**src/rtl/alul_pipe.sv**
```systemverilog
// alul_pipe -- two-stage pipelined logic/shift unit with valid/ready flow control.
//
// Ports:
//   CLK        sole clock, all state updates on the rising edge
//   RST        synchronous active-high reset
//   A, B       WIDTH-bit operands
//   SEL        3-bit operation select:
//                000 A&B   001 A|B   010 A^B    011 ~A
//                100 ~(A&B) 101 ~(A|B) 110 A<<1  111 A>>1
//   IN_VALID   operands/SEL valid
//   IN_READY   block can accept operands this cycle
//   OUT        registered result
//   CARRY      bit shifted out by the shift ops, 0 otherwise
//   ZERO       OUT == 0
//   PARITY     XOR-reduction of OUT
//   OUT_VALID  OUT and flags valid
//   OUT_READY  consumer accepts the result
//   ACC_SEL    (only with ALUL_ACC_EN) use the accumulator as an operand
//
// Optional feature: define ALUL_ACC_EN to add ACC_SEL and a WIDTH-bit
// accumulator that holds the result of the most recent accepted transaction.
// With ACC_SEL=1 the accumulator replaces B for the binary ops, and replaces
// A for ~A and the two shifts (the ops that only look at A).
//
// Handshake: a transfer happens on a rising edge where VALID and READY are both
// 1 on that interface. Once OUT_VALID is raised, OUT and the flags hold stable
// until the edge where OUT_READY is also 1. IN_READY never depends on IN_VALID.
//
// Pipeline: S1 captures the result at acceptance; S2 is the output register.
// Latency is 2 edges (accept at edge N, OUT_VALID after edge N+1), throughput
// one transaction per cycle.

module alul_pipe #(
  parameter int WIDTH = 8
) (
  input  logic             CLK,
  input  logic             RST,
  input  logic [WIDTH-1:0] A,
  input  logic [WIDTH-1:0] B,
  input  logic [2:0]       SEL,
  input  logic             IN_VALID,
  output logic             IN_READY,
  output logic [WIDTH-1:0] OUT,
  output logic             CARRY,
  output logic             ZERO,
  output logic             PARITY,
  output logic             OUT_VALID,
  input  logic             OUT_READY
`ifdef ALUL_ACC_EN
  ,
  input  logic             ACC_SEL
`endif
);

  // Stage 1 registers
  logic             s1_valid;
  logic [WIDTH-1:0] s1_res;
  logic             s1_carry;
  logic             s1_zero;
  logic             s1_parity;

  logic             s2_ready;
  logic             in_fire;

  logic [WIDTH-1:0] op_a;
  logic [WIDTH-1:0] op_b;
  logic [WIDTH-1:0] res;
  logic             carry;

`ifdef ALUL_ACC_EN
  logic [WIDTH-1:0] acc;
`endif

  // S2 can take new data when it is empty or its content leaves this edge.
  assign s2_ready = !OUT_VALID || OUT_READY;
  // S1 can take new data when it is empty or its content moves to S2 this edge.
  assign IN_READY = (!s1_valid || s2_ready) && !RST;
  assign in_fire  = IN_VALID && IN_READY;

  // Operand selection
  always_comb begin
    op_a = A;
    op_b = B;
`ifdef ALUL_ACC_EN
    if (ACC_SEL) begin
      // ~A and the shifts only use A, so the accumulator stands in for A there.
      if (SEL == 3'b011 || SEL[2:1] == 2'b11) begin
        op_a = acc;
      end else begin
        op_b = acc;
      end
    end
`endif
  end

  // Operation
  always_comb begin
    res   = '0;
    carry = 1'b0;
    case (SEL)
      3'b000: res = op_a & op_b;
      3'b001: res = op_a | op_b;
      3'b010: res = op_a ^ op_b;
      3'b011: res = ~op_a;
      3'b100: res = ~(op_a & op_b);
      3'b101: res = ~(op_a | op_b);
      3'b110: begin
        res   = {op_a[WIDTH-2:0], 1'b0};
        carry = op_a[WIDTH-1];
      end
      default: begin
        res   = {1'b0, op_a[WIDTH-1:1]};
        carry = op_a[0];
      end
    endcase
  end

  always_ff @(posedge CLK) begin
    if (RST) begin
      s1_valid  <= 1'b0;
      s1_res    <= '0;
      s1_carry  <= 1'b0;
      s1_zero   <= 1'b0;
      s1_parity <= 1'b0;
      OUT_VALID <= 1'b0;
      OUT       <= '0;
      CARRY     <= 1'b0;
      ZERO      <= 1'b0;
      PARITY    <= 1'b0;
`ifdef ALUL_ACC_EN
      acc       <= '0;
`endif
    end else begin
      // S1 -> S2
      if (s2_ready) begin
        OUT_VALID <= s1_valid;
        if (s1_valid) begin
          OUT    <= s1_res;
          CARRY  <= s1_carry;
          ZERO   <= s1_zero;
          PARITY <= s1_parity;
        end
      end

      // Input -> S1; if nothing new arrives, S1 empties when it moved on.
      if (in_fire) begin
        s1_valid  <= 1'b1;
        s1_res    <= res;
        s1_carry  <= carry;
        s1_zero   <= (res == '0);
        s1_parity <= ^res;
      end else if (s2_ready) begin
        s1_valid <= 1'b0;
      end

`ifdef ALUL_ACC_EN
      if (in_fire) begin
        acc <= res;
      end
`endif
    end
  end

endmodule

```
**config.mk**
```make
export PLATFORM = ihp-sg13g2
export DESIGN_NAME = alul_pipe
export DESIGN_NICKNAME = d
export VERILOG_FILES = /design/src/rtl/alul_pipe.sv
export SDC_FILE = /design/constraint.sdc
export NUM_CORES = 1
export LEC_CHECK = 0
export BUFFER_PORTS_ARGS = -buffer_cell sg13g2_buf_4
export CORE_UTILIZATION = 57
export CTS_BUF_LIST = sg13g2_buf_8
export DETAILED_ROUTE_END_ITERATION = 16
export PLACE_DENSITY_LB_ADDON = 0.12
export SETUP_SLACK_MARGIN = 0.3
export SYNTH_ARGS = -nofsm -noshare
export SYNTH_HDL_FRONTEND = slang
export SYNTH_SLANG_ARGS = --single-unit
```
**constraint.sdc**
```tcl
create_clock -name CLK -period 1.4 [get_ports CLK]
set_input_delay 0 -clock CLK [delete_from_list [all_inputs] [get_ports CLK]]
set_output_delay 0 -clock CLK [all_outputs]
set_load 0.01 [all_outputs]
```
**ihp-sg13g2_excerpts/config.mk**
```make
# Some lines of ihp-sg13g2/config.mk
# A value set with ?= is a default, which the design's own settings replace.
export DONT_USE_CELLS += \
sg13g2_lgcp_1 \
sg13g2_sighold \
sg13g2_slgcp_1 \
sg13g2_dfrbp_2
export CORE_MARGIN ?= 17.5
export PLACE_DENSITY ?= 0.65
export MIN_ROUTING_LAYER    ?= Metal2
export MAX_ROUTING_LAYER    ?= Metal5
```
**ihp-sg13g2_excerpts/tech.lef**
```lef
# Some lines of ihp-sg13g2/lef/sg13g2_tech.lef
LAYER Metal1
  TYPE ROUTING ;
  DIRECTION HORIZONTAL ;
  PITCH 0.42 ;
  WIDTH 0.16 ;
END Metal1
LAYER Metal2
  TYPE ROUTING ;
  DIRECTION VERTICAL ;
  PITCH 0.48 ;
  WIDTH 0.20 ;
END Metal2
LAYER Metal3
  TYPE ROUTING ;
  DIRECTION HORIZONTAL ;
  PITCH 0.42 ;
  WIDTH 0.20 ;
END Metal3
LAYER Metal4
  TYPE ROUTING ;
  DIRECTION VERTICAL ;
  PITCH 0.48 ;
  WIDTH 0.20 ;
END Metal4
LAYER Metal5
  TYPE ROUTING ;
  DIRECTION HORIZONTAL ;
  PITCH 0.42 ;
  WIDTH 0.20 ;
END Metal5
# Some lines of ihp-sg13g2/lef/sg13g2_stdcell.lef
SITE CoreSite
  CLASS CORE ;
  SIZE 0.48 BY 3.78 ;
END CoreSite
```
**ihp-sg13g2_excerpts/setRC.tcl**
```tcl
# Some lines of ihp-sg13g2/setRC.tcl
# kohm/um and pF/um, for estimates until the routed wires are extracted.
set_layer_rc -layer Metal2 -resistance 2.53519E-03 -capacitance 1.69121E-04
set_layer_rc -layer Metal3 -resistance 1.54329E-03 -capacitance 1.82832E-04
set_layer_rc -layer Metal4 -resistance 6.31424E-04 -capacitance 1.66454E-04
set_layer_rc -layer Metal5 -resistance 6.84051E-04 -capacitance 8.57431E-05
set_wire_rc -signal -resistance 2.07259E-03 -capacitance 1.73072E-04
set_wire_rc -clock -resistance 2.48603E-03 -capacitance 1.44812E-04
```
**ihp-sg13g2_excerpts/cells.lib**
```liberty
/* An excerpt, not the whole library; the values are those that the flow read. It holds, for a
   selection of cell families, the type with the most instances after synthesis (run 1). It also
   covers part of the worst setup path after synthesis (run 1). Delay tables are given for some arcs
   of that path, cut to the rows and columns near its slews and loads. Of an arc's conditions, only
   those that set its delay on the path are kept. Everything else is left out. */
/* ihp-sg13g2/lib/sg13g2_stdcell_typ_1p20V_25C.lib */
library (sg13g2_stdcell_typ_1p20V_25C) {
  delay_model : table_lookup;
  capacitive_load_unit (1,pf);
  leakage_power_unit : "1pW";
  time_unit : "1ns";
  voltage_unit : "1V";
  nom_temperature : 25;
  nom_voltage : 1.2;
  operating_conditions (sg13g2_stdcell_typ_1p20V_25C) {
    process : 1;
    temperature : 25;
    voltage : 1.2;
  }
  lu_table_template (TIMING_DELAY_7x7ds1) {
    variable_1 : input_net_transition;
    variable_2 : total_output_net_capacitance;
  }
  cell (sg13g2_a21oi_1) {
    area : 9.072;
    cell_leakage_power : 114.477;
    pin (Y) {
      direction : "output";
      function : "!((A1*A2)+B1)";
      max_capacitance : 0.3;
    }
    pin (A1) {
      direction : "input";
      capacitance : 0.00301392;
    }
    pin (A2) {
      direction : "input";
      capacitance : 0.00304949;
    }
    pin (B1) {
      direction : "input";
      capacitance : 0.00287829;
    }
  }
  cell (sg13g2_a22oi_1) {
    area : 10.8486;
    pin (Y) {
      direction : "output";
      function : "!((A1*A2)+(B1*B2))";
      max_capacitance : 0.3;
      timing () {
        related_pin : "B1";
        timing_sense : negative_unate;
        timing_type : combinational;
        when : "(A1 * !A2)";
        cell_fall (TIMING_DELAY_7x7ds1) {
          index_1 ("0.0966, 0.174");
          index_2 ("0.001, 0.0234, 0.039");
          values ( \
            "0.0650739, 0.169775, 0.234439", \
            "0.0807496, 0.201356, 0.269038" \
          );
        }
      }
    }
    pin (A1) {
      direction : "input";
      capacitance : 0.00310361;
    }
    pin (A2) {
      direction : "input";
      capacitance : 0.00309569;
    }
    pin (B1) {
      direction : "input";
      capacitance : 0.00303787;
    }
    pin (B2) {
      direction : "input";
      capacitance : 0.00301539;
    }
  }
  cell (sg13g2_buf_4) {
    area : 14.5152;
    pin (X) {
      direction : "output";
      function : "A";
      max_capacitance : 1.2;
      timing () {
        related_pin : "A";
        timing_sense : positive_unate;
        timing_type : combinational;
        cell_fall (TIMING_DELAY_7x7ds1) {
          index_1 ("0.0186, 0.0966");
          index_2 ("0.001, 0.0936");
          values ( \
            "0.0624446, 0.126646", \
            "0.0998451, 0.165055" \
          );
        }
      }
    }
    pin (A) {
      direction : "input";
      capacitance : 0.00370215;
    }
  }
  cell (sg13g2_dfrbpq_1) {
    area : 48.9888;
    cell_leakage_power : 510.516;
    pin (Q) {
      direction : "output";
      function : "IQ";
      max_capacitance : 0.3;
    }
    pin (CLK) {
      direction : "input";
      capacitance : 0.00276968;
    }
    pin (D) {
      direction : "input";
      capacitance : 0.00141962;
    }
    pin (RESET_B) {
      direction : "input";
      capacitance : 0.00508666;
    }
    ff (IQ,IQN) {
      clear : "RESET_B'";
      clocked_on : "CLK";
      next_state : "D";
    }
  }
  cell (sg13g2_nand2_1) {
    area : 7.2576;
    cell_leakage_power : 81.2456;
    pin (Y) {
      direction : "output";
      function : "!(A*B)";
      max_capacitance : 0.3;
    }
    pin (A) {
      direction : "input";
      capacitance : 0.00288593;
    }
    pin (B) {
      direction : "input";
      capacitance : 0.00297812;
    }
  }
  cell (sg13g2_nand4_1) {
    area : 10.8864;
    pin (Y) {
      direction : "output";
      function : "!(A*B*C*D)";
      max_capacitance : 0.3;
      timing () {
        related_pin : "C";
        timing_sense : negative_unate;
        timing_type : combinational;
        cell_fall (TIMING_DELAY_7x7ds1) {
          index_1 ("0.0186, 0.0966, 0.174");
          index_2 ("0.001, 0.0234");
          values ( \
            "0.0791897, 0.257114", \
            "0.10484, 0.287102", \
            "0.122763, 0.31317" \
          );
        }
      }
    }
    pin (A) {
      direction : "input";
      capacitance : 0.00287103;
    }
    pin (B) {
      direction : "input";
      capacitance : 0.00301034;
    }
    pin (C) {
      direction : "input";
      capacitance : 0.00302907;
    }
    pin (D) {
      direction : "input";
      capacitance : 0.00299934;
    }
  }
  cell (sg13g2_nor3_1) {
    area : 9.072;
    pin (Y) {
      direction : "output";
      function : "!(A+B+C)";
      max_capacitance : 0.3;
      timing () {
        related_pin : "C";
        timing_sense : negative_unate;
        timing_type : combinational;
        cell_fall (TIMING_DELAY_7x7ds1) {
          index_1 ("0.0186, 0.0966");
          index_2 ("0.001, 0.0234, 0.039");
          values ( \
            "0.0238641, 0.073307, 0.106512", \
            "0.0474234, 0.119443, 0.155677" \
          );
        }
      }
    }
    pin (A) {
      direction : "input";
      capacitance : 0.00301098;
    }
    pin (B) {
      direction : "input";
      capacitance : 0.00302226;
    }
    pin (C) {
      direction : "input";
      capacitance : 0.00289876;
    }
  }
  cell (sg13g2_o21ai_1) {
    area : 9.072;
    pin (Y) {
      direction : "output";
      function : "!((A1+A2)*B1)";
      max_capacitance : 0.3;
      timing () {
        related_pin : "A2";
        timing_sense : negative_unate;
        timing_type : combinational;
        cell_rise (TIMING_DELAY_7x7ds1) {
          index_1 ("0.0186, 0.0966, 0.174");
          index_2 ("0.001, 0.0234");
          values ( \
            "0.0584838, 0.216364", \
            "0.0878974, 0.251992", \
            "0.108542, 0.286795" \
          );
        }
      }
    }
    pin (A1) {
      direction : "input";
      capacitance : 0.00337155;
    }
    pin (A2) {
      direction : "input";
      capacitance : 0.0033406;
    }
    pin (B1) {
      direction : "input";
      capacitance : 0.00320963;
    }
  }
  cell (sg13g2_or2_1) {
    area : 9.072;
    pin (X) {
      direction : "output";
      function : "(A+B)";
      max_capacitance : 0.3;
      timing () {
        related_pin : "A";
        timing_sense : positive_unate;
        timing_type : combinational;
        cell_fall (TIMING_DELAY_7x7ds1) {
          index_1 ("0.0186, 0.0966, 0.174");
          index_2 ("0.001, 0.0234");
          values ( \
            "0.0927283, 0.157376", \
            "0.122088, 0.187558", \
            "0.142595, 0.209748" \
          );
        }
      }
    }
    pin (A) {
      direction : "input";
      capacitance : 0.00246875;
    }
    pin (B) {
      direction : "input";
      capacitance : 0.00229712;
    }
  }
}
```
Word-level counts from Yosys, hierarchy flattened. Index checks and enable logic that the tools add are counted.

Flip-flop bits (word level): 24.

Equal/unequal tests: 6. Reductions and logical operators: 13. Bitwise gates (word level): 6. Mux-type cells: 4.

Operator list (number): 8-bit case mux with 7 select lines (1); 8-bit NOT (3); 3-bit equality test, second input constant (3); 8-bit AND (1); 8-bit logical NOT (1); 8-bit OR (1); 8-bit XOR reduction (1); 8-bit bitwise XOR (1); 3-bit by 2-bit equality test with 1-bit output, second input constant (2); 6-bit OR reduction (1); 3-bit by 1-bit equality test with 1-bit output, second input constant (1); 1-bit logical NOT (3); 3-bit logical NOT (1); 1-bit logical AND (2); 1-bit logical OR (2); 1-bit 2-to-1 mux (2); 1-bit case mux with 2 select lines (1); 2-bit AND reduction (1); 2-bit nonzero test (1).

Longest topological paths before layout. Gate-level depths: netlist (run 1).

Word-level depth: 6. Gate-level depth with buffers: 10.

Worst setup path before layout (run 1). OpenSTA, ideal clock, no wires.

Path type: input to register. From: in SEL[1]. To: reg s1_zero. Setup slack: 0.341 ns. Data arrival time: 0.937 ns. Data required time: 1.278 ns. Stages: 10. Library setup time: 0.122 ns. Cells stage by stage: buf_16 > or2_1 > buf_4 > o21ai_1 > nor3_1 > o21ai_1 > nand4_1 > nor4_1 > a22oi_1 > nor2_1.

Longest elaborated chain between the ends: 3. Elaborated cells on any way between the ends: 9.

Ends and longest elaborated chain: from (decl) (RTL line 40) `input logic [2:0] SEL,`; 3-bit equality test (tied with other cells) (RTL line 100) `case (SEL)`; 8-bit case mux with 7 select lines (*) (RTL line 100); 8-bit logical NOT (*) (RTL line 150) `s1_zero <= (res == '0);`; to (signal assigned) (RTL line 150); to (decl) (RTL line 59) `logic s1_zero;`.

Mark *: on every way between the ends. The rest lies on a longest branch, timed or not. A chain may end at the register's enable or synchronous reset.

Final worst setup path (run 1).
From: in SEL[0]. To: reg s1_zero.

The elaborated chain is that of the path after synthesis.

Use of the excerpt's cells after synthesis (run 1).
Cells by type: a21oi_1 (number 30, area 272.2 sq um); nand2_1 (number 26, area 188.7 sq um); dfrbpq_1 (number 24, area 1175.7 sq um); o21ai_1 (number 22, area 199.6 sq um); nor3_1 (number 12, area 108.9 sq um); buf_4 (number 2, area 29.0 sq um); a22oi_1 (number 2, area 21.7 sq um); nand4_1 (number 1, area 10.9 sq um); or2_1 (number 1, area 9.1 sq um); other types (23) (number 86, area 999.7 sq um); all cells (number 206, area 3015.5 sq um).

Cell delays on the worst setup path before layout (run 1). OpenSTA, ideal clock, no wires.

Path type: input to register. Input arrival: 0.0000 ns.

Arcs: buf_16 (arc A->X, edges fall->fall, input slew 0.0000 ns, load capacitance 0.0327 pF, cell delay 0.0599 ns); or2_1 (arc A->X, edges fall->fall, input slew 0.0215 ns, load capacitance 0.0036 pF, cell delay 0.1012 ns); buf_4 (arc A->X, edges fall->fall, input slew 0.0296 ns, load capacitance 0.0175 pF, cell delay 0.0792 ns); o21ai_1 (arc A2->Y, edges fall->rise, input slew 0.0287 ns, load capacitance 0.0030 pF, cell delay 0.0763 ns); nor3_1 (arc C->Y, edges rise->fall, input slew 0.0677 ns, load capacitance 0.0032 pF, cell delay 0.0448 ns); o21ai_1 (arc A2->Y, edges fall->rise, input slew 0.0370 ns, load capacitance 0.0123 pF, cell delay 0.1460 ns); nand4_1 (arc C->Y, edges rise->fall, input slew 0.1581 ns, load capacitance 0.0030 pF, cell delay 0.1361 ns); nor4_1 (arc A->Y, edges fall->rise, input slew 0.0927 ns, load capacitance 0.0032 pF, cell delay 0.1659 ns); a22oi_1 (arc B1->Y, edges rise->fall, input slew 0.1224 ns, load capacitance 0.0028 pF, cell delay 0.0794 ns); nor2_1 (arc B->Y, edges fall->rise, input slew 0.0553 ns, load capacitance 0.0014 pF, cell delay 0.0487 ns).

Data arrival time: 0.9374 ns. Data required time: 1.2780 ns. Setup slack: 0.3406 ns.

==> impl_metrics.py, run 1 <==
metrics = {
    "detailed_routing": {
        "route.detailed.drc": 0,
        "route.metal3.wl_microns": 2370,
        "avgRoutedWirePerCell_microns": 19.4,
        "viasPerCell": 5.78,
        "first_iter_violations": 106,
        "dr.pass1.iters": 4,
        "totalWireLength_microns": 5800,
        "wl_metal2_microns": 3170,
        "ant_nets": 0,
        "num_vias": 1727,
        "wl_metal4_microns": 262,
    },
    "pwr": {
        "leakage_nw": 77.7,
        "ir_drop_mv": 2.33,
        "finalPower_mw": 1.76,
        "powerDensity_nw_per_um2": 429,
    },
    "worst_setup_path": {
        "start_kind": "input port",
        "critical_path.max_fanout": 8,
        "end_kind": "flop",
        "worstPathCellList": "buf_16 -> buf_16 -> or2_2 -> a21oi_2 -> nor4_1 -> o21ai_1 -> nand4_1 -> nor4_2 -> a22oi_1 -> nor2_1",
        "reg2reg_to": "s1_zero",
        "cp_data_arrival_time_ns": 1.17,
        "slowest_stage": "nand4_1",
        "timing.rr.start": "OUT_VALID",
        "path_common_cell": "buf_16",
        "critical_path_class": "in -> reg",
        "required_ns": 1.42,
        "reg2reg_depth": 7,
        "reg2reg_slack_ns": 0.34,
        "slowest_delay_ns": 0.21,
    },
    "final_layout": {
        "fin_cells": 299,
        "area_growth_pct": 35.9,
        "fin_nets": 324,
        "layout-drive-gt1-share": 0.211,
        "design_area_sq_um": 4100,
        "reg_top3": "OUT x8, s1_res x8",
        "diodes": 0,
    },
    "placement": {
        "dp_hpwl_microns": 4360,
        "gp_congestion": 0.513,
        "place_area_sq_um": 3680,
        "port_buffers": 35,
        "dp.cells": 272,
    },
    "sta": {
        "rsz0062_at_grt": "true",
        "finalCritPeriodShare": 0.827,
        "worst_pin_slew_ns": 0.186,
        "tns_ns": 0,
        "fin_skew_ns": 0.00110,
        "setup_violations": 0,
        "slew_violations": 0,
        "period_needed_ns": 1.16,
        "slew_headroom": 0.926,
        "fanout_violations": 0,
        "max_freq_mhz": 864,
        "hold_viol": 0,
    },
    "synthesis": {
        "synth_area_leaders": "dfrbpq_1, a21oi_1, o21ai_1",
        "post-synth-top-area-fraction": 0.390,
        "synth-seq-area-share": 0.390,
        "netlist.top_cell.by_area": "dfrbpq_1",
        "yosys_warnings": 1,
        "ys_ff_latch": 24,
        "synth.distinct_cells": 32,
        "avgSynthCellArea_sq_um": 14.6,
        "yosys-top-cells-count": "a21oi_1, nand2_1, dfrbpq_1, o21ai_1",
        "synthFlopType": "dfrbpq_1",
        "syn-cell-area_sq_um": 3020,
        "syn_inst": 206,
        "yosys.cell_count.top_type": "a21oi_1",
    },
    "grt": {
        "grt_pass1_vias": 1618,
        "grt_antenna_before_repair": 0,
        "grt-ovfl-total": 0,
        "grt_start_max_net_pins": 9,
        "grt_use_total": 0.0702,
        "grt_pass1_wl_microns": 9140,
    },
    "clock_tree": {
        "path_clk_slew_ns": 0.03,
        "root_buffer": "buf_8",
        "numCtsBuffers": 5,
        "cts_tree": "built",
        "cts_buffer_depth": 2,
        "worstSkewPairLatency_ns": 0.14,
        "htreeDepth": 2,
        "cts_sinks": 24,
    },
    "min_path": {
        "min_to": "s1_valid",
        "min_from": "IN_VALID",
        "hold_depth": 3,
        "hp-class": "in -> reg",
    },
    "floorplanning": {
        "chipHeight_microns": 108,
        "initial_core_util": 0.616,
        "io_pins": 36,
        "nWellTaps": 0,
        "die_w_microns": 108,
        "std_cell_rows": 18,
        "core_area_sq_um": 4900,
        "die_area_sq_um": 11600,
    },
    "status": {
        "status": "complete, no violations",
    },
    "flow_run": {
        "drv_cap": 0,
    },
}
==> per-layer routing <==
layer   share of wire  global-route usage  vias to the layer above
Metal1              -                   -                      912
Metal2           0.55               0.187                      762
Metal3           0.41               0.103                       53
Metal4          0.045             0.00169                        0
Metal5              0                   0                        -
==> what timing repair did <==
item	4_1_cts	5_1_grt
hold endpoints to repair	1	0
cloned	0	0
resized for setup	3	18
hold buffers	1	0
setup endpoints to repair	2	10
pin swaps	6	15
setup buffers	9	12
==> critical path: cells and delay by family <==
kind                   cells  cell delay (ns)
and+or+nand+nor            5             0.71
AOI/OAI and AO/OA          3             0.34
buffers and inverters      2             0.13
==> cell type report <==
| type | count | area (sq um) |
|---|---|---|
| multi-input cells | 163 | 1680 |
| tie cells | 24 | 174 |
| clock buffers | 5 | 118 |
| fillers | 207 | 800 |
| repair buffers | 79 | 925 |
| inverters | 4 | 21.8 |
| flip-flops and latches | 24 | 1180 |
==> kinds of logic after synthesis <==
group / share of synthesized area
other: 0.00241
AOI/OAI and AO/OA: 0.205
DFF: 0.390
xor gates and xnor gates: 0.0433
and+or+nand+nor: 0.253
muxes: 0.0361
buffers and inverters: 0.0704
==> metrics by stage <==
| stage | hold WS [ns] | utilization | setup WS (ns) |
|---|---|---|---|
| after floorplan | 0.0945 | - | 0.341 |
| after global placement | 0.148 | 0.751 | 0.159 |
| after detailed placement | 0.149 | 0.751 | 0.0839 |
| after CTS | 0.0244 | 0.794 | 0.311 |
| after global routing | 0.0317 | 0.837 | 0.190 |
| final | 0.0263 | 0.837 | 0.242 |
==> worst max-delay path by stage <==
stage	from	to	slack, ns	cells after the start
after floorplan	SEL[1]	s1_zero	0.34	10
after global placement	SEL[0]	s1_zero	0.16	10
after detailed placement	SEL[0]	s1_zero	0.08	9
after CTS	SEL[0]	s1_parity	0.31	10
after global routing	SEL[0]	s1_zero	0.19	10
final	SEL[0]	s1_zero	0.24	10
==> cell usage in the layout (no fill, tap or decap) <==
cell type      instances
nor4_2                 3
buf_4                 35
nor2b_2                4
dfrbpq_1              24
buf_1                 34
mux2_1                 6
nor2_1                11
tiehi                 24
buf_8                  5
or3_1                  1
buf_16                 2
nand2_1               26
nand2_2                1
nand4_1                1
xnor2_1                8
nor3_1                11
nor4_1                 2
nand2b_1               5
a221oi_1               6
nor2b_1                9
dlygate4sd3_1          1
and2_1                 2
a21o_1                 3
a22oi_1                2
inv_1                  4
o21ai_1               22
nor3_2                 1
a21oi_2                4
buf_2                  7
or2_2                  1
nand3b_1               5
a21oi_1               26
or4_1                  1
and3_1                 1
xor2_1                 1
==> where the power goes <==
part	internal (mW)	total, mW	switching, mW
clock network	0.263	0.419	0.156
registers	0.988	1.00	0.0144
logic	0.176	0.339	0.163
(Power assumes the default switching activity.)
==> run 2: changes to the inputs <==
==> constraint.sdc (replaced) <==
create_clock -name CLK -period 1.1 [get_ports CLK]
set_input_delay 0 -clock CLK [delete_from_list [all_inputs] [get_ports CLK]]
set_output_delay 0 -clock CLK [all_outputs]
set_load 0.01 [all_outputs]
==> run 2 against run 1 <==
Die area stayed put. Global-route usage is 1.5 points higher. Final cell count is 6.7% higher. Worst setup slack worse by 0.24 ns. Wire length is 51% higher. Clock power is 35% higher. First-iteration DRC count is 130% higher. Critical path type unchanged.
==> impl_metrics.py, run 2 (synthesized netlist as in run 1, its figures left out) <==
metrics = {
    "clock_tree": {
        "root_buffer": "buf_8",
        "cts_sinks": 24,
        "htreeDepth": 2,
        "postCtsHoldBufs": 0,
        "cts_tree": "built",
        "path_clk_slew_ns": 0.03,
        "cts_buffer_depth": 2,
        "worstSkewPairLatency_ns": 0.14,
        "numCtsBuffers": 5,
    },
    "pwr": {
        "clkPwrFrac": 0.237,
        "ir_drop_mv": 4.67,
        "seqPwrFrac": 0.541,
        "swShare": 0.216,
        "combPwrFrac": 0.223,
        "powerDensity_nw_per_um2": 524,
        "p_sw_mw": 0.514,
        "p_int_mw": 1.87,
        "leakage_nw": 74.8,
    },
    "floorplanning": {
        "nWellTaps": 0,
        "initial_core_util": 0.616,
        "io_pins": 36,
        "core_area_sq_um": 4900,
        "die_w_microns": 108,
        "die_area_sq_um": 11600,
        "chipHeight_microns": 108,
        "std_cell_rows": 18,
    },
    "sta": {
        "setup_violations": 0,
        "fin_skew_ns": 0.00242,
        "tns_ns": 0,
        "slew_violations": 0,
        "fanout_violations": 0,
        "slew_headroom": 0.900,
        "hold_viol": 0,
        "period_needed_ns": 1.10,
        "rsz0062_at_grt": "true",
        "max_freq_mhz": 911,
        "finalCritPeriodShare": 0.998,
        "worst_pin_slew_ns": 0.250,
    },
    "placement": {
        "port_buffers": 35,
        "gp_congestion": 0.502,
        "dp.cells": 290,
        "dp_hpwl_microns": 4790,
    },
    "min_path": {
        "hp-class": "in -> reg",
        "min_from": "RST",
        "hold_depth": 2,
        "min_to": "s1_valid",
    },
    "final_layout": {
        "final-seq-area_sq_um": 1180,
        "area_growth_pct": 50.7,
        "diodes": 0,
        "multi_input_area_sq_um": 1780,
        "fill_cells": 113,
        "reg_top3": "OUT x8, s1_res x8",
        "fin_cells": 319,
        "layout-drive-gt1-share": 0.310,
        "fin_nets": 341,
        "mostFrequentLayoutCell": "buf_1",
        "layout_common_cells": "buf_1, buf_4, tiehi, dfrbpq_1, o21ai_1",
    },
    "worst_setup_path": {
        "slowest_stage": "o21ai_1",
        "cp_data_arrival_time_ns": 1.11,
        "reg2reg_slack_ns": 0.15,
        "worstPathCellList": "buf_16 -> buf_16 -> buf_1 -> a21oi_1 -> a221oi_1 -> o21ai_1 -> xnor2_1 -> xnor2_1 -> xnor2_1 -> o21ai_1",
        "critical_path_class": "in -> reg",
        "reg2reg_to": "s1_res[3]",
        "slowest_delay_ns": 0.22,
        "start_kind": "input port",
        "required_ns": 1.11,
        "path_common_cell": "xnor2_1",
        "end_kind": "flop",
        "reg2reg_depth": 5,
        "timing.rr.start": "OUT_VALID",
        "critical_path.max_fanout": 8,
    },
    "detailed_routing": {
        "route.detailed.drc": 0,
        "dr.pass1.iters": 4,
        "first_iter_violations": 249,
        "totalWireLength_microns": 8750,
        "num_vias": 2077,
        "ant_nets": 0,
        "avgRoutedWirePerCell_microns": 27.4,
        "viasPerCell": 6.51,
    },
    "status": {
        "status": "complete, no violations",
    },
    "grt": {
        "grt_pass1_vias": 1751,
        "grt_start_max_net_pins": 9,
        "grt_pass1_wl_microns": 10900,
        "grt_use_total": 0.0847,
        "grt_antenna_before_repair": 0,
        "grt-ovfl-total": 0,
    },
    "flow_run": {
        "drv_cap": 0,
    },
}
-- run 2: cell count changes in the layout (fill, tap and decap cells not counted), moves of 3 or more --
cell	delta
a21oi_1	-10
a21oi_2	+10
buf_1	+6
buf_2	+3
buf_8	+9
inv_1	+3
nand2_1	-10
nand2_2	+10
-- run 2: metal layers --
layer   wire, microns  GRT usage
Metal2           4350      0.232
Metal3           3240      0.114
Metal4           1140    0.00847
Metal5             13          0
-- run 2: how the worst max path moves through the flow --
stage	start	to	slack, ns	depth (start not counted)
final	SEL[0]	s1_parity	0.003	10
after global routing	SEL[1]	s1_parity	-0.04	9
after CTS	SEL[0]	s1_parity	0.11	10
after global placement	SEL[0]	s1_parity	-0.09	10
after detailed placement	SEL[0]	s1_parity	-0.12	10
after floorplan	SEL[1]	s1_parity	0.06	10
-- run 2: through the flow --
| stage | hold WS, ns | area, sq um | worst slack (ns) | util | total power [mW] |
|---|---|---|---|---|---|
| 2_1_floorplan | 0.0945 | 3210 | 0.0630 | - | 1.54 |
| 6_report | 0.00408 | 4550 | 0.00264 | 0.928 | 2.38 |
| 5_1_grt | 0.00692 | 4550 | -0.0438 | 0.928 | 2.45 |
| 4_1_cts | 0.00790 | 4350 | 0.113 | 0.887 | 2.29 |
| 3_3_place_gp | 0.163 | 3910 | -0.0903 | 0.798 | 1.68 |
| 3_5_place_dp | 0.160 | 3910 | -0.117 | 0.798 | 1.70 |
-- run 2: layout make-up --
| type | count | share of cell area |
|---|---|---|
| flip-flops and latches | 24 | 0.259 |
| repair buffers | 96 | 0.276 |
| multi-input cells | 163 | 0.392 |
| inverters | 4 | 0.00479 |
| tie cells | 24 | 0.0383 |
| clock buffers | 5 | 0.0259 |
| clock inverters | 3 | 0.00359 |
-- run 2: power groups by stage --
stage / clock (mW) / combinational, mW / sequential, mW
finish: 0.564 / 0.531 / 1.29
detailed placement: 0 / 0.408 / 1.29
CTS: 0.556 / 0.458 / 1.28
floorplan: 0 / 0.252 / 1.28
global placement: 0 / 0.398 / 1.29
global route: 0.594 / 0.566 / 1.29
-- run 2: worst max-delay path, delay by kind of cell --
family          cells  cell delay, ns
xor+xnor            3            0.39
compound gates      4            0.50
buf+inv             3            0.22
-- run 2: what timing repair did --
| item | 4_1_cts | 5_1_grt |
|---|---|---|
| resized for setup | 28 | 29 |
| pin swaps | 15 | 19 |
| gates cloned | 0 | 0 |
| setup buffers | 13 | 8 |
| endpoints found under the setup margin | 18 | 20 |
==> run 3: changes to the inputs <==
==> constraint.sdc (replaced) <==
create_clock -name CLK -period 1.1 [get_ports CLK]
set_input_delay 0.11 -clock CLK [delete_from_list [all_inputs] [get_ports CLK]]
set_output_delay 0.11 -clock CLK [all_outputs]
set_load 0.01 [all_outputs]
==> run 3 against run 2 <==
The flow now stops in 5_1_grt. Synthesized cell count unchanged. Synthesized area unchanged.
==> impl_metrics.py, run 3 <==
metrics = {
    "status": {
        "status": "stopped before the end",
        "failing_step": "5_1_grt",
        "error": "[ERROR DPL-0033] detailed placement checks failed during check placement.",
    },
    "synthesis": {
        "yosys.cell_count.top_type": "a21oi_1",
        "syn-cell-area_sq_um": 3020,
        "synth_compound_area_frac": 0.205,
        "yosys-top-cells-count": "a21oi_1, nand2_1, dfrbpq_1, o21ai_1",
        "post-synth-top-area-fraction": 0.390,
        "synth_xor_area_frac": 0.0433,
        "synth.distinct_cells": 32,
        "synth-simple-area-share": 0.253,
        "synth_area_leaders": "dfrbpq_1, a21oi_1, o21ai_1",
        "muxShareOfSynthArea": 0.0361,
        "synth-seq-area-share": 0.390,
        "synthFlopType": "dfrbpq_1",
        "avgSynthCellArea_sq_um": 14.6,
        "yosys_warnings": 1,
        "netlist.top_cell.by_area": "dfrbpq_1",
        "ys_ff_latch": 24,
        "synth_comb_area_leader": "simple AND/OR/NAND/NOR gates",
        "syn_inst": 206,
    },
    "floorplanning": {
        "std_cell_rows": 18,
        "io_pins": 36,
        "die_w_microns": 108,
        "chipHeight_microns": 108,
        "initial_core_util": 0.616,
    },
    "grt": {
        "grt_start_max_net_pins": 9,
        "grt_antenna_before_repair": 0,
    },
    "clock_tree": {
        "cts_buffer_depth": 2,
        "root_buffer": "buf_8",
        "numCtsBuffers": 5,
        "cts_sinks": 24,
        "htreeDepth": 2,
    },
    "placement": {
        "gp_congestion": 0.504,
        "port_buffers": 35,
        "dp_hpwl_microns": 4770,
    },
    "sta": {
        "worst_endpoint_kind": "register data pin",
        "worstEndpointGrtRepair": "s1_parity$_SDFFE_PP0P_/D",
    },
}
## run 3: cell counts after synthesis
Identical to the previous run, type by type.
## run 3: logic make-up after synthesis
group / after synthesis
AO/OA/AOI/OAI: 63
XOR/XNOR: 9
buffers and inverters: 18
flip-flops: 24
multiplexers: 6
other: 1
AND/OR/NAND/NOR: 85
## run 3: what timing repair did
item / in CTS
pin swaps: 36
setup buffers: 21
hold buffers: 0
resized for setup: 59
setup endpoints to repair: 19
## run 3: stage by stage
stage | instances | cell area [sq um] | worst slack (ns) | hold WS [ns] | setup TNS [ns]
4_1_cts | 324 | 4580 | -0.0133 | 0.114 | -0.0242
3_5_place_dp | 295 | 3950 | -0.195 | 0.265 | -0.386
3_3_place_gp | 295 | 3950 | -0.170 | 0.265 | -0.315
2_1_floorplan | 229 | 3270 | -0.0470 | 0.205 | -0.0653
==> run 4: changes to the inputs <==
==> config.mk (replaced) <==
export PLATFORM = ihp-sg13g2
export DESIGN_NAME = alul_pipe
export DESIGN_NICKNAME = d
export VERILOG_FILES = /design/src/rtl/alul_pipe.sv
export SDC_FILE = /design/constraint.sdc
export NUM_CORES = 1
export LEC_CHECK = 0
export BUFFER_PORTS_ARGS = -buffer_cell sg13g2_buf_4
export CORE_AREA = 18 18 109 112
export DETAILED_ROUTE_END_ITERATION = 16
export DIE_AREA = 0 0 127 130
export PLACE_DENSITY_LB_ADDON = 0.15
export SYNTH_ARGS = -nofsm -noshare
export SYNTH_HDL_FRONTEND = slang
export SYNTH_SLANG_ARGS = --single-unit
==> run 4 against run 3 <==
The run now ends clean.
==> impl_metrics.py, run 4 (synthesized netlist as in run 1, its figures left out) <==
metrics = {
    "grt": {
        "grt_pass1_wl_microns": 9700,
        "grt_antenna_before_repair": 0,
        "grt-ovfl-total": 0,
        "grt_start_max_net_pins": 9,
        "grt_pass1_vias": 1686,
        "grt_use_total": 0.0509,
    },
    "clock_tree": {
        "path_clk_slew_ns": 0.04,
        "worstSkewPairLatency_ns": 0.19,
        "htreeDepth": 2,
        "numCtsBuffers": 5,
        "cts_sinks": 24,
        "root_buffer": "buf_4",
        "cts_tree": "built",
        "cts_buffer_depth": 2,
    },
    "min_path": {
        "hp-class": "in -> reg",
    },
    "sta": {
        "slew_headroom": 0.923,
        "finalCritPeriodShare": 0.988,
        "period_needed_ns": 1.09,
        "worst_pin_slew_ns": 0.194,
        "fin_skew_ns": 0.00120,
        "fanout_violations": 0,
        "tns_ns": 0,
        "setup_ws_ns": 0.0129,
        "slew_violations": 0,
        "rsz0062_at_grt": "true",
        "setup_violations": 0,
        "max_freq_mhz": 920,
        "hold_viol": 0,
    },
    "final_layout": {
        "reg_top3": "OUT x8, s1_res x8",
        "fin_nets": 344,
        "mostFrequentLayoutCell": "buf_1",
        "fill_cells": 506,
        "final-seq-area_sq_um": 1180,
        "multi_input_area_sq_um": 1660,
        "layout_common_cells": "buf_1, buf_4, a21oi_1, nand2_1",
        "area_growth_pct": 40.5,
        "fin_util": 0.515,
        "diodes": 0,
        "layout-drive-gt1-share": 0.207,
    },
    "status": {
        "status": "complete, no violations",
    },
    "detailed_routing": {
        "dr.pass1.iters": 4,
        "totalWireLength_microns": 5990,
        "first_iter_violations": 66,
        "route.detailed.drc": 0,
        "num_vias": 1679,
        "viasPerCell": 5.26,
        "ant_nets": 0,
        "avgRoutedWirePerCell_microns": 18.8,
    },
    "worst_setup_path": {
        "end_kind": "flop",
        "cp_data_arrival_time_ns": 1.15,
        "critical_path_class": "in -> reg",
        "start_kind": "input port",
        "required_ns": 1.16,
        "critical_path.max_fanout": 8,
    },
    "floorplanning": {
        "std_cell_rows": 24,
        "chipHeight_microns": 130,
        "die_area_sq_um": 16500,
        "initial_core_util": 0.366,
        "die_w_microns": 127,
        "nWellTaps": 0,
        "io_pins": 36,
        "core_area_sq_um": 8230,
    },
    "placement": {
        "dp_hpwl_microns": 4790,
        "dp_slack_ns": -0.212,
        "port_buffers": 35,
        "gp_congestion": 0.508,
    },
    "pwr": {
        "finalPower_mw": 2.06,
        "leakage_nw": 271,
        "powerDensity_nw_per_um2": 487,
        "p_sw_mw": 0.401,
        "combPwrFrac": 0.218,
        "ir_drop_mv": 2.61,
        "seqPwrFrac": 0.616,
        "swShare": 0.195,
        "clkPwrFrac": 0.166,
        "p_int_mw": 1.66,
    },
    "flow_run": {
        "drv_cap": 0,
    },
}
==> run 4: what timing repair did <==
action | 4_1_cts | 5_1_grt
gates cloned | 0 | 0
setup buffers | 0 | 10
hold buffers | 0 | 0
endpoints found under the hold margin | 0 | 0
pin swaps | 4 | 23
resized for setup | 2 | 16
endpoints found under the setup margin | 1 | 3
==> run 4: area by class of cell <==
type | instances | share of cell area
Multi-Input combinational cell | 163 | 0.392
Sequential cell | 24 | 0.278
Timing Repair Buffer | 99 | 0.267
Tie cell | 24 | 0.0411
Clock buffer | 5 | 0.0171
Inverter | 4 | 0.00514
==> run 4: power by group through the flow <==
stage                     logic (mW)  registers [mW]  clock network, mW
final                          0.449            1.27              0.342
after global routing           0.496            1.28              0.385
after CTS                      0.416            1.27              0.356
after detailed placement       0.412            1.29                  0
after global placement         0.411            1.29                  0
after floorplan                0.248            1.28                  0
==> run 4: per-layer routing <==
metal,up-vias,track usage,routed length (microns)
Metal2,705,0.126,3240
Metal4,0,0,103
Metal3,23,0.0814,2650
Metal1,951,-,-
Metal5,-,0,0
==> run 4: worst max-delay path: stages <==
cell	delay, ns
buf_16	0.06
or2_2	0.17
o21ai_1	0.13
nor3_2	0.05
o21ai_1	0.17
xnor2_1	0.14
xnor2_1	0.12
xnor2_1	0.09
o21ai_1	0.10
==> run 4: worst paths after layout <==
path | from | endpoint | slack, ns | cells past startpoint
worst max register to register | OUT_VALID | s1_res[5] | 0.13 | 6
worst min-delay path | RST | OUT_VALID | 0.06 | 2
worst max-delay path | SEL[0] | s1_parity | 0.01 | 9
worst min register to register | s1_res[7] | OUT[7] | 0.29 | 2
==> run 4: through the flow <==
stage	instances	hold WS (ns)	area (sq um)
after floorplan	229	0.205	3180
after global placement	304	0.266	3960
after detailed placement	304	0.264	3960
after CTS	309	0.0589	4040
after global routing	319	0.0542	4240
final	319	0.0646	4240
